==> src/rtl/pipe_fields_pkg.sv <==
// rtl/pipe_fields_pkg.sv - payload field offsets shared by the issue queue and register-read stage
// Purpose: single definition of the op payload layout carried from dispatch through issue.
// Contents: PAYLOAD_W and the bit offsets of the source tags/ready bits, ROB id and PC.
package pipe_fields_pkg;

    localparam int PAYLOAD_W   = 137;

    localparam int PC_LO       = 0;
    localparam int PC_HI       = 63;
    localparam int ROB_LO      = 64;
    localparam int ROB_HI      = 71;

    localparam int SRC1_TAG_LO = 76;
    localparam int SRC1_TAG_HI = 81;
    localparam int SRC1_RDY    = 82;
    localparam int SRC2_TAG_LO = 83;
    localparam int SRC2_TAG_HI = 88;
    localparam int SRC2_RDY    = 89;

endpackage

==> src/rtl/issq_pick.sv <==
// rtl/issq_pick.sv - find-first-set picker, lowest index wins
// Purpose: chooses the oldest requesting slot of a compacting queue.
// Ports: req (N request bits), grant (one-hot), idx (encoded grant), any (some request set).
module issq_pick #(
    parameter int  N     = 8,
    localparam int IDX_W = (N > 1) ? $clog2(N) : 1
) (
    input  logic [N-1:0]     req,
    output logic [N-1:0]     grant,
    output logic [IDX_W-1:0] idx,
    output logic             any
);

    // Scan from the top down so the last hit, the lowest index, wins.
    always_comb begin
        grant = '0;
        idx   = '0;
        any   = 1'b0;
        for (int i = N - 1; i >= 0; i--) begin
            if (req[i]) begin
                grant    = '0;
                grant[i] = 1'b1;
                idx      = IDX_W'(i);
                any      = 1'b1;
            end
        end
    end

endmodule

==> src/rtl/issue_queue_select.sv <==
// rtl/issue_queue_select.sv - age-ordered issue queue with oldest-ready select
// Purpose: holds renamed ops, snoops writeback tags for source readiness and each
//  unfrozen cycle pops the oldest op with both sources ready onto the issue bus.
// Ports: CLK, RESET (async, active-low), FREEZE (hold issue, no select), FLUSH (squash),
//  enq_valid/enq_data/enq_ready (dispatch side), wb_valid/wb_tag (tag broadcast),
//  issue_valid/issue_data (registered issue bus), count (occupied entries).
// Option: ISSQ_WAKEUP_BYPASS_EN lets the current broadcast count toward readiness at select.
module issue_queue_select #(
    parameter int  DEPTH     = 8,
    parameter int  PAYLOAD_W = pipe_fields_pkg::PAYLOAD_W,
    parameter int  PREG_W    = 6,
    parameter bit  MEM_Q     = 1'b0,
    localparam int CNT_W     = $clog2(DEPTH) + 1,
    localparam int IDX_W     = $clog2(DEPTH)
) (
    input  logic                 CLK,
    input  logic                 RESET,
    input  logic                 FREEZE,
    input  logic                 FLUSH,
    input  logic                 enq_valid,
    input  logic [PAYLOAD_W-1:0] enq_data,
    output logic                 enq_ready,
    input  logic                 wb_valid,
    input  logic [PREG_W-1:0]    wb_tag,
    output logic                 issue_valid,
    output logic [PAYLOAD_W-1:0] issue_data,
    output logic [CNT_W-1:0]     count
);

    import pipe_fields_pkg::*;

    logic [PAYLOAD_W-1:0] slot_q  [DEPTH];
    logic [PAYLOAD_W-1:0] woken   [DEPTH];
    logic [PAYLOAD_W-1:0] shifted [DEPTH];
    logic [PAYLOAD_W-1:0] slot_d  [DEPTH];
    logic [PAYLOAD_W-1:0] enq_woken;
    logic [PAYLOAD_W-1:0] pick_data;
    logic [DEPTH-1:0]     req;
    logic [DEPTH-1:0]     grant;
    logic [IDX_W-1:0]     pick_idx;
    logic                 pick_any;
    logic                 do_issue;
    logic                 do_enq;
    logic [CNT_W-1:0]     enq_slot;

    function automatic logic [PAYLOAD_W-1:0] apply_wakeup(
        input logic [PAYLOAD_W-1:0] p,
        input logic                 v,
        input logic [PREG_W-1:0]    tag
    );
        logic [PAYLOAD_W-1:0] r;
        r = p;
        if (v && p[SRC1_TAG_LO +: PREG_W] == tag) r[SRC1_RDY] = 1'b1;
        if (v && p[SRC2_TAG_LO +: PREG_W] == tag) r[SRC2_RDY] = 1'b1;
        return r;
    endfunction

    assign enq_ready = (count < CNT_W'(DEPTH));
    assign do_enq    = enq_valid && enq_ready;
    assign enq_woken = apply_wakeup(enq_data, wb_valid, wb_tag);

    always_comb begin
        req = '0;
        for (int i = 0; i < DEPTH; i++) begin
            woken[i] = apply_wakeup(slot_q[i], wb_valid, wb_tag);
`ifdef ISSQ_WAKEUP_BYPASS_EN
            req[i] = (CNT_W'(i) < count) && woken[i][SRC1_RDY] && (woken[i][SRC2_RDY] || MEM_Q);
`else
            req[i] = (CNT_W'(i) < count) && slot_q[i][SRC1_RDY] && (slot_q[i][SRC2_RDY] || MEM_Q);
`endif
        end
    end

    issq_pick #(.N(DEPTH)) u_pick (
        .req   (req),
        .grant (grant),
        .idx   (pick_idx),
        .any   (pick_any)
    );

    assign do_issue = !FREEZE && !FLUSH && pick_any;

    // The issued payload always leaves with both ready bits set, whichever way it got ready.
    always_comb begin
        pick_data = '0;
        for (int i = 0; i < DEPTH; i++) begin
            if (grant[i]) pick_data = pick_data | woken[i];
        end
        pick_data[SRC1_RDY] = 1'b1;
        pick_data[SRC2_RDY] = 1'b1;
    end

    // Compaction source: each slot's upper neighbour (top slot just repeats itself).
    for (genvar g = 0; g < DEPTH; g++) begin : g_shift
        if (g < DEPTH - 1) begin : g_up
            assign shifted[g] = woken[g+1];
        end else begin : g_top
            assign shifted[g] = woken[g];
        end
    end

    // Slots at or above the issued one shift down; the new op lands after compaction.
    always_comb begin
        enq_slot = count - CNT_W'(do_issue);
        for (int i = 0; i < DEPTH; i++) begin
            slot_d[i] = (do_issue && i >= int'(pick_idx)) ? shifted[i] : woken[i];
            if (do_enq && CNT_W'(i) == enq_slot) slot_d[i] = enq_woken;
        end
    end

    // Slot contents are qualified by count, so the payload array needs no reset.
    always_ff @(posedge CLK) begin
        slot_q <= slot_d;
    end

    always_ff @(posedge CLK or negedge RESET) begin
        if (!RESET) begin
            count       <= '0;
            issue_valid <= 1'b0;
            issue_data  <= '0;
        end else if (FLUSH) begin
            count       <= '0;
            issue_valid <= 1'b0;
        end else begin
            count <= count + CNT_W'(do_enq) - CNT_W'(do_issue);
            if (!FREEZE) begin
                issue_valid <= pick_any;
                if (pick_any) issue_data <= pick_data;
            end
        end
    end

endmodule

==> config.mk <==
export PLATFORM = asap7
export DESIGN_NAME = issue_queue_select
export DESIGN_NICKNAME = d
export VERILOG_FILES = /design/src/rtl/pipe_fields_pkg.sv /design/src/rtl/issq_pick.sv /design/src/rtl/issue_queue_select.sv
export SDC_FILE = /design/constraint.sdc
export NUM_CORES = 2
export LEC_CHECK = 0
export ABC_AREA = 0
export ABC_CLOCK_PERIOD_IN_PS = 570
export BUFFER_PORTS_ARGS = -buffer_cell BUFx2_ASAP7_75t_R
export CAP_MARGIN = 10
export CORE_MARGIN = 2
export CORE_UTILIZATION = 40
export CORNER = TC
export CTS_BUF_LIST = BUFx16f_ASAP7_75t_R
export CTS_CLUSTER_DIAMETER = 25
export DETAILED_ROUTE_END_ITERATION = 8
export PLACE_DENSITY_LB_ADDON = 0.12
export SYNTH_ARGS = -nofsm -noshare
export SYNTH_HDL_FRONTEND = slang
export SYNTH_SLANG_ARGS = --single-unit
==> constraint.sdc <==
# times in ps, capacitances in fF
create_clock -name CLK -period 570 [get_ports CLK]
set_input_delay 0 -clock CLK [delete_from_list [all_inputs] [get_ports CLK]]
set_output_delay 0 -clock CLK [all_outputs]
set_load 10 [all_outputs]
**Word-level counts from Yosys, hierarchy flattened**

Index checks and enable logic that the tools add are counted.

- Add/sub/neg operators: 3
- $mul: 0
- Divide/modulo/power cells: 0
- Magnitude comparators: 16
- Equal/unequal tests: 26
- Shifts and indexed selects: 0
- Mux-type cells: 68
- Bitwise gates (word level): 9
- Reduce and logical (&&, ||, !) cells: 63

Operator list:

| cell | count |
|---|---|
| 2-to-1 mux 137 bit | 23 |
| OR 137 bit | 7 |
| == test 6 bit | 18 |
| 2-to-1 mux 8 bit | 8 |
| logical AND 1 bit | 52 |
| 2-to-1 mux 1 bit | 28 |
| 2-to-1 mux 3 bit | 8 |
| == test 3 x 4 -> 1 bit, first input constant | 4 |
| < comparator 3 x 4 -> 1 bit, first input constant | 4 |
| nonzero test 2 bit | 7 |
| >= comparator 3 bit, first input constant | 3 |
| == test 2 x 4 -> 1 bit, first input constant | 2 |
| < comparator 1 x 4 -> 1 bit, first input constant | 2 |
| < comparator 2 x 4 -> 1 bit, first input constant | 2 |
| subtractor 4 x 1 -> 4 bit | 2 |
| >= comparator 1 x 3 -> 1 bit, first input constant | 2 |
| >= comparator 2 x 3 -> 1 bit, first input constant | 2 |
| adder 4 x 1 -> 4 bit | 1 |
| == test 1 x 4 -> 1 bit, first input constant | 1 |
| logical NOT 4 bit | 1 |
| < comparator 4 bit, second input constant | 1 |
| 2-to-1 mux 4 bit | 1 |
| AND reduction 3 bit | 1 |
| logical NOT 1 bit | 2 |
| 2 further kinds | 3 |

- Flip-flop bits (word level): 1,238
- Latch bits: 0
- RAM bits: 0
- Bits in read-only memories: 0
- Output and inout port bits: 143
- Logic and storage cells: 204
- Memories kept: 0

**Longest topological paths before layout**

- Word-level depth: 26
- Depth in mapped cells: 14
- Depth with buffers taken out: 9

**By module**

A second synthesis with hierarchy kept.

- Cells, all modules: 7,383
- Area total of the unflattened synthesis: 922.447 um^2

By module, submodules not included:

| module | times used | cells an instance | area each (um^2) | sequential area each (um^2) |
|---|---|---|---|---|
| issue_queue_select | 1 | 7,355 | 920.115 | 373.044 |
| issq_pick | 1 | 28 | 2.333 | 0.000 |

**Worst setup path after synthesis**

No wires, ideal clock.

- Kind: register to register
- Start: register count[3]
- End: register count[2]
- Library setup time: 18.7 ps
- Data arrival time: 525.0 ps
- Required time: 551.3 ps
- Path slack: 26.3 ps
- Stages on the path, launching flop included: 15
- Path through: DFFASRHQNx1 -> BUFx6f -> AND4x1 -> BUFx6f -> OA222x2 -> BUFx6f -> AND5x2 -> BUFx6f -> BUFx2 -> NOR3x1 -> OA21x2 -> FAx1 -> XNOR2x2 -> XNOR2x2 -> AND2x2

- Cells in the longest elaborated chain, start to end: 14

Ends and longest elaborated chain:

| item | RTL line | text |
|---|---|---|
| from (decl) | issue_queue_select.sv:27 | `output logic [CNT_W-1:0] count` |
| from (signal assigned) | issue_queue_select.sv:125 | `count <= count + CNT_W'(do_enq) - CNT_W'(do_issue);` |
| < comparator 3 x 4 -> 1 bit | issue_queue_select.sv:69 | `req[i] = (CNT_W'(i) < count) && slot_q[i][SRC1_RDY] && (slot_q[i][SRC2_RDY] \|\| MEM_Q);` |
| logical AND 1 bit (2 in series) | issue_queue_select.sv:69 |  |
| 2-to-1 mux 1 bit (8 in series) | issq_pick.sv:20 | `if (req[i]) begin` |
| logical AND 1 bit | issue_queue_select.sv:81 | `assign do_issue = !FREEZE && !FLUSH && pick_any;` |
| subtractor 4 x 1 -> 4 bit * | issue_queue_select.sv:125 |  |
| 2-to-1 mux 4 bit * | issue_queue_select.sv:121 | `end else if (FLUSH) begin` |

Mark *: on every way between the ends. The rest lies on a longest branch, timed or not.
A chain may end at the register's enable or synchronous reset.

**Worst setup path after layout**

- Start: register count[2]
- End: register issue_data[19]

- Cells in the longest elaborated chain, start to end: 25

Ends and longest elaborated chain:

| item | RTL line | text |
|---|---|---|
| < comparator 3 x 4 -> 1 bit | issue_queue_select.sv:69 |  |
| logical AND 1 bit (2 in series) | issue_queue_select.sv:69 |  |
| 2-to-1 mux 8 bit (7 in series) | issq_pick.sv:20 |  |
| 2-to-1 mux 137 bit | issue_queue_select.sv:87 | `if (grant[i]) pick_data = pick_data \| woken[i];` |
| OR 137 bit | issue_queue_select.sv:87 |  |
| 2-to-1 mux 137 bit | issue_queue_select.sv:87 |  |
| OR 137 bit | issue_queue_select.sv:87 |  |
| 2-to-1 mux 137 bit | issue_queue_select.sv:87 |  |
| [... 2 more ...] | n/a |  |
| OR 137 bit | issue_queue_select.sv:87 |  |
| 2-to-1 mux 137 bit | issue_queue_select.sv:87 |  |
| OR 137 bit | issue_queue_select.sv:87 |  |
| 2-to-1 mux 137 bit | issue_queue_select.sv:87 |  |
| OR 137 bit | issue_queue_select.sv:87 |  |
| 2-to-1 mux 137 bit | issue_queue_select.sv:87 |  |
| OR 137 bit | issue_queue_select.sv:87 |  |
| 2-to-1 mux 137 bit | issue_queue_select.sv:87 |  |
| to (signal assigned) | issue_queue_select.sv:128 | `if (pick_any) issue_data <= pick_data;` |
| to (decl) | issue_queue_select.sv:26 | `output logic [PAYLOAD_W-1:0] issue_data,` |

Several ways; a longest one is shown, not always the timed one.

==> impl_metrics.env <==
export IMPL_ctsHtreeMaxLevel=3
export IMPL_finalCritPeriodShare_pct=98.6
export IMPL_insertion_delay_ps=99
export IMPL_syn_inst=8031
export IMPL_clk_path_buf_depth=3
export IMPL_clk_pin_slew_ps=20
export IMPL_grt_ovfl_total=0
export IMPL_grtUsageTotal_pct=13.1
export IMPL_slew_viol_final=0
export IMPL_fin_setup_tns_ps=0
export IMPL_io_pins=292
export IMPL_max_vdd_ir_drop_mv=8.49
export IMPL_place_congestion=0.565
export IMPL_max_slew_margin_rel_pct=8.02
export IMPL_holdWs_ps=18.2
export IMPL_rows=196
export IMPL_cap_violations=0
export IMPL_drt_pass1_iterations=5
export IMPL_postSynth_asyncResetShare_pct=11.4
export IMPL_wl_per_cell_um=4.07
export IMPL_critPathArrivalTime_ps=635
export IMPL_grt_pass1_vias=78100
export IMPL_core_um2=2820
export IMPL_p_leak_nw=1100
export IMPL_cp_end_kind="register"
export IMPL_crit_chain="BUFx3, AND3x1, OA222x2, AND5x2, NOR2x2, BUFx6f, OA211x2, AOI22x1"
export IMPL_ys_types=42
export IMPL_nets=8765
export IMPL_fmax_mhz=1780
export IMPL_slowest_stage="OA211x2"
export IMPL_dieHeight_um=57.3
export IMPL_mappedNetlistArea_um2=1140
export IMPL_ys_ff_latch=1237
export IMPL_antenna_cells=0
export IMPL_dieArea_um2=3280
export IMPL_cts_tree="built"
export IMPL_path_delay_family="compound AO/OA/AOI/OAI gates"
export IMPL_powerDensity_nw_per_um2=14500
export IMPL_report_final_hold_viol_count=0
export IMPL_via_per_inst=9.54
export IMPL_grt_max_degree=208
export IMPL_criticalPathCategory="reg2reg"
export IMPL_syn_to_final_growth_pct=7.65
export IMPL_cts_made_buffers=75
export IMPL_skew_ps=12.1
export IMPL_synth_avg_cell_area_um2=0.142
export IMPL_crit_path_max_incr_delay_ps=110
export IMPL_drtIter0Drc=1636
export IMPL_drive_above_1_share_pct=58.5
export IMPL_initial_core_util_pct=40.4
export IMPL_critPathRequiredTime_ps=643
export IMPL_clkSinkCount=1237
export IMPL_status="completed"
export IMPL_crit_fanout=76
export IMPL_ys_warn_count=1
export IMPL_nFillCells=13800
export IMPL_die_w_um=57.3
export IMPL_worst_path_buf_inv=2
export IMPL_grt_setup_unrepaired="no"
export IMPL_final_antenna_net_count=0
export IMPL_num_vias=88400
export IMPL_drt_total_wl_mm=37.7
export IMPL_setup_viol=0
export IMPL_port_buffers=291
export IMPL_synth_ff_type="DFFHQNx1"
export IMPL_ctsRootBufferMaster="BUFx16f"
export IMPL_fin_crit_ps=562
export IMPL_tightest_slew_ps=294
export IMPL_drc=0
export IMPL_yosysSeqAreaShare_pct=32.8
export IMPL_hpwl_mm=20.7
export IMPL_cp_start_kind="register"
export IMPL_grt_pass1_wl_mm=52.7
export IMPL_hold_class="in2reg"
[power by group]
part	total [mW]	leakage [nW]	switching [mW]	internal, mW
sequential	5.97	274	1.08	4.89
combinational	9.75	784	5.15	4.61
clock	1.97	42.7	1.01	0.960
[layer usage]
metal / vias up / share of wire (%) / track usage (%) / wire length, um
M4: 555 / 9.8 / 3.18 / 3680
M3: 5897 / 49 / 27.4 / 18500
M6: 0 / 0.085 / 0.0390 / 32
M1: 30100 / - / - / -
M7: - / 0 / 0 / 0
M5: 6 / 2.0 / 1.69 / 760
M2: 51800 / 39 / 31.1 / 14800
[stage by stage]
step / power [mW] / util (%) / std cells / setup WS (ps) / instance area, um2
final: 17.7 / 43.4 / 9263 / 8.14 / 1220
after global routing: 18.2 / 43.4 / 9263 / 3.53 / 1220
after CTS: 17.6 / 43.4 / 9252 / 6.13 / 1220
after detailed placement: 15.5 / 40.0 / 8204 / 20.1 / 1130
after global placement: 15.5 / 40.0 / 8204 / 30.9 / 1130
after floorplan: 14.0 / - / 8171 / 26.3 / 1140
[cell families (layout without fill, tap and decap cells)]
logic type,after synthesis,after routing,share of synthesized area [%]
AOI/OAI and AO/OA,4014,4014,47.3
other,1,141,0.00385
DFF,1237,1237,32.8
buffers and inverters,1476,1978,8.84
and+or+nand+nor,1192,1192,9.46
xor gates and xnor gates,110,110,1.55
adders and majority gates,1,1,0.0180
[worst reg2reg max path, stage delays in order (launching register included)]
cell and delay [ps]:
DFFASRHQNx1 68, BUFx3 34, AND3x1 33, OA222x2 57, AND5x2 66, NOR2x2 31, BUFx6f 32, OA211x2 199
AOI22x1 17
[cell usage in the layout, fill, tap and decap left out, types with 135 or more instances in the layout]
cell type	n
OR2x2	149
OA21x2	978
OA22x2	407
BUFx2	1202
AOI21x1	548
OAI21x1	151
AOI22x1	135
AND2x2	414
NAND2x1	153
AND3x1	276
OR4x1	153
DFFASRHQNx1	141
TIEHIx1	141
AO21x2	232
INVx1	439
DFFHQNx1	1096
AO211x2	687
AO21x1	319
OA211x2	547
[cell type report]
type / instances / area (um2) / share of cell area (%)
clock buffers: 77 / 24.7 / 2.02
tie cells: 141 / 6.17 / 0.504
flip-flops and latches: 1237 / 373 / 30.5
well taps: 590 / 17.2 / 1.41
repair buffers: 1425 / 117 / 9.58
inverters: 418 / 18.3 / 1.50
clock inverters: 58 / 3.78 / 0.309
multi-input cells: 5317 / 663 / 54.2
[timing repair]
item / CTS / global route
setup endpoints to repair: 0 / 197
hold buffers: 913 / 0
setup buffers: 0 / 9
endpoints found under the hold margin: 1229 / 0
[sequential cells by signal, indices dropped and copies added (netlist names)]
signal       count
count            4
issue_valid      1
shifted        945
slot_q         151
issue_data     136
[cells in the mapped netlist (2+ instances only)]
library cell,n,area (um2)
OAI21x1,151,17.6
AOI211x1,2,0.350
AND2x2,414,36.2
OA211x2,547,63.8
AOI21x1,548,63.9
OA22x2,407,59.3
OA31x2,3,0.656
AO21x2,230,23.5
AO211x2,687,160
BUFx3,76,6.65
AND3x1,276,24.1
OA21x2,978,99.8
OR2x2,149,13.0
NOR3x1,3,0.481
NAND2x1,153,13.4
OR4x1,153,15.6
DFFASRHQNx1,141,53.5
NAND3x1,3,0.481
BUFx2,916,66.8
BUFx4f,30,3.50
DFFHQNx1,1096,320
XNOR2x2,98,15.7
AOI221x1,2,0.408
INVx1,418,18.3
AND4x1,7,0.714
OR3x1,20,1.75
AO21x1,321,28.1
AOI22x1,135,19.7
NOR2x1,8,0.700
XOR2x2,12,1.92
BUFx6f,36,5.25
[final timing paths]
check | start | end | slack, ps | depth (start not counted)
worst max-delay path | count[2] | issue_data[19] | 8 | 8
worst min-delay path | enq_data[99] | shifted[647] | 18 | 7
worst max register to register | count[2] | issue_data[19] | 8 | 8
worst min register to register | issue_data[14] | issue_data[14] | 56 | 1
max in group asynchronous | RESET | issue_data[99] | 417 | 8
min in group asynchronous | RESET | issue_data[68] | 24 | 7
(Power assumes the default switching activity.)
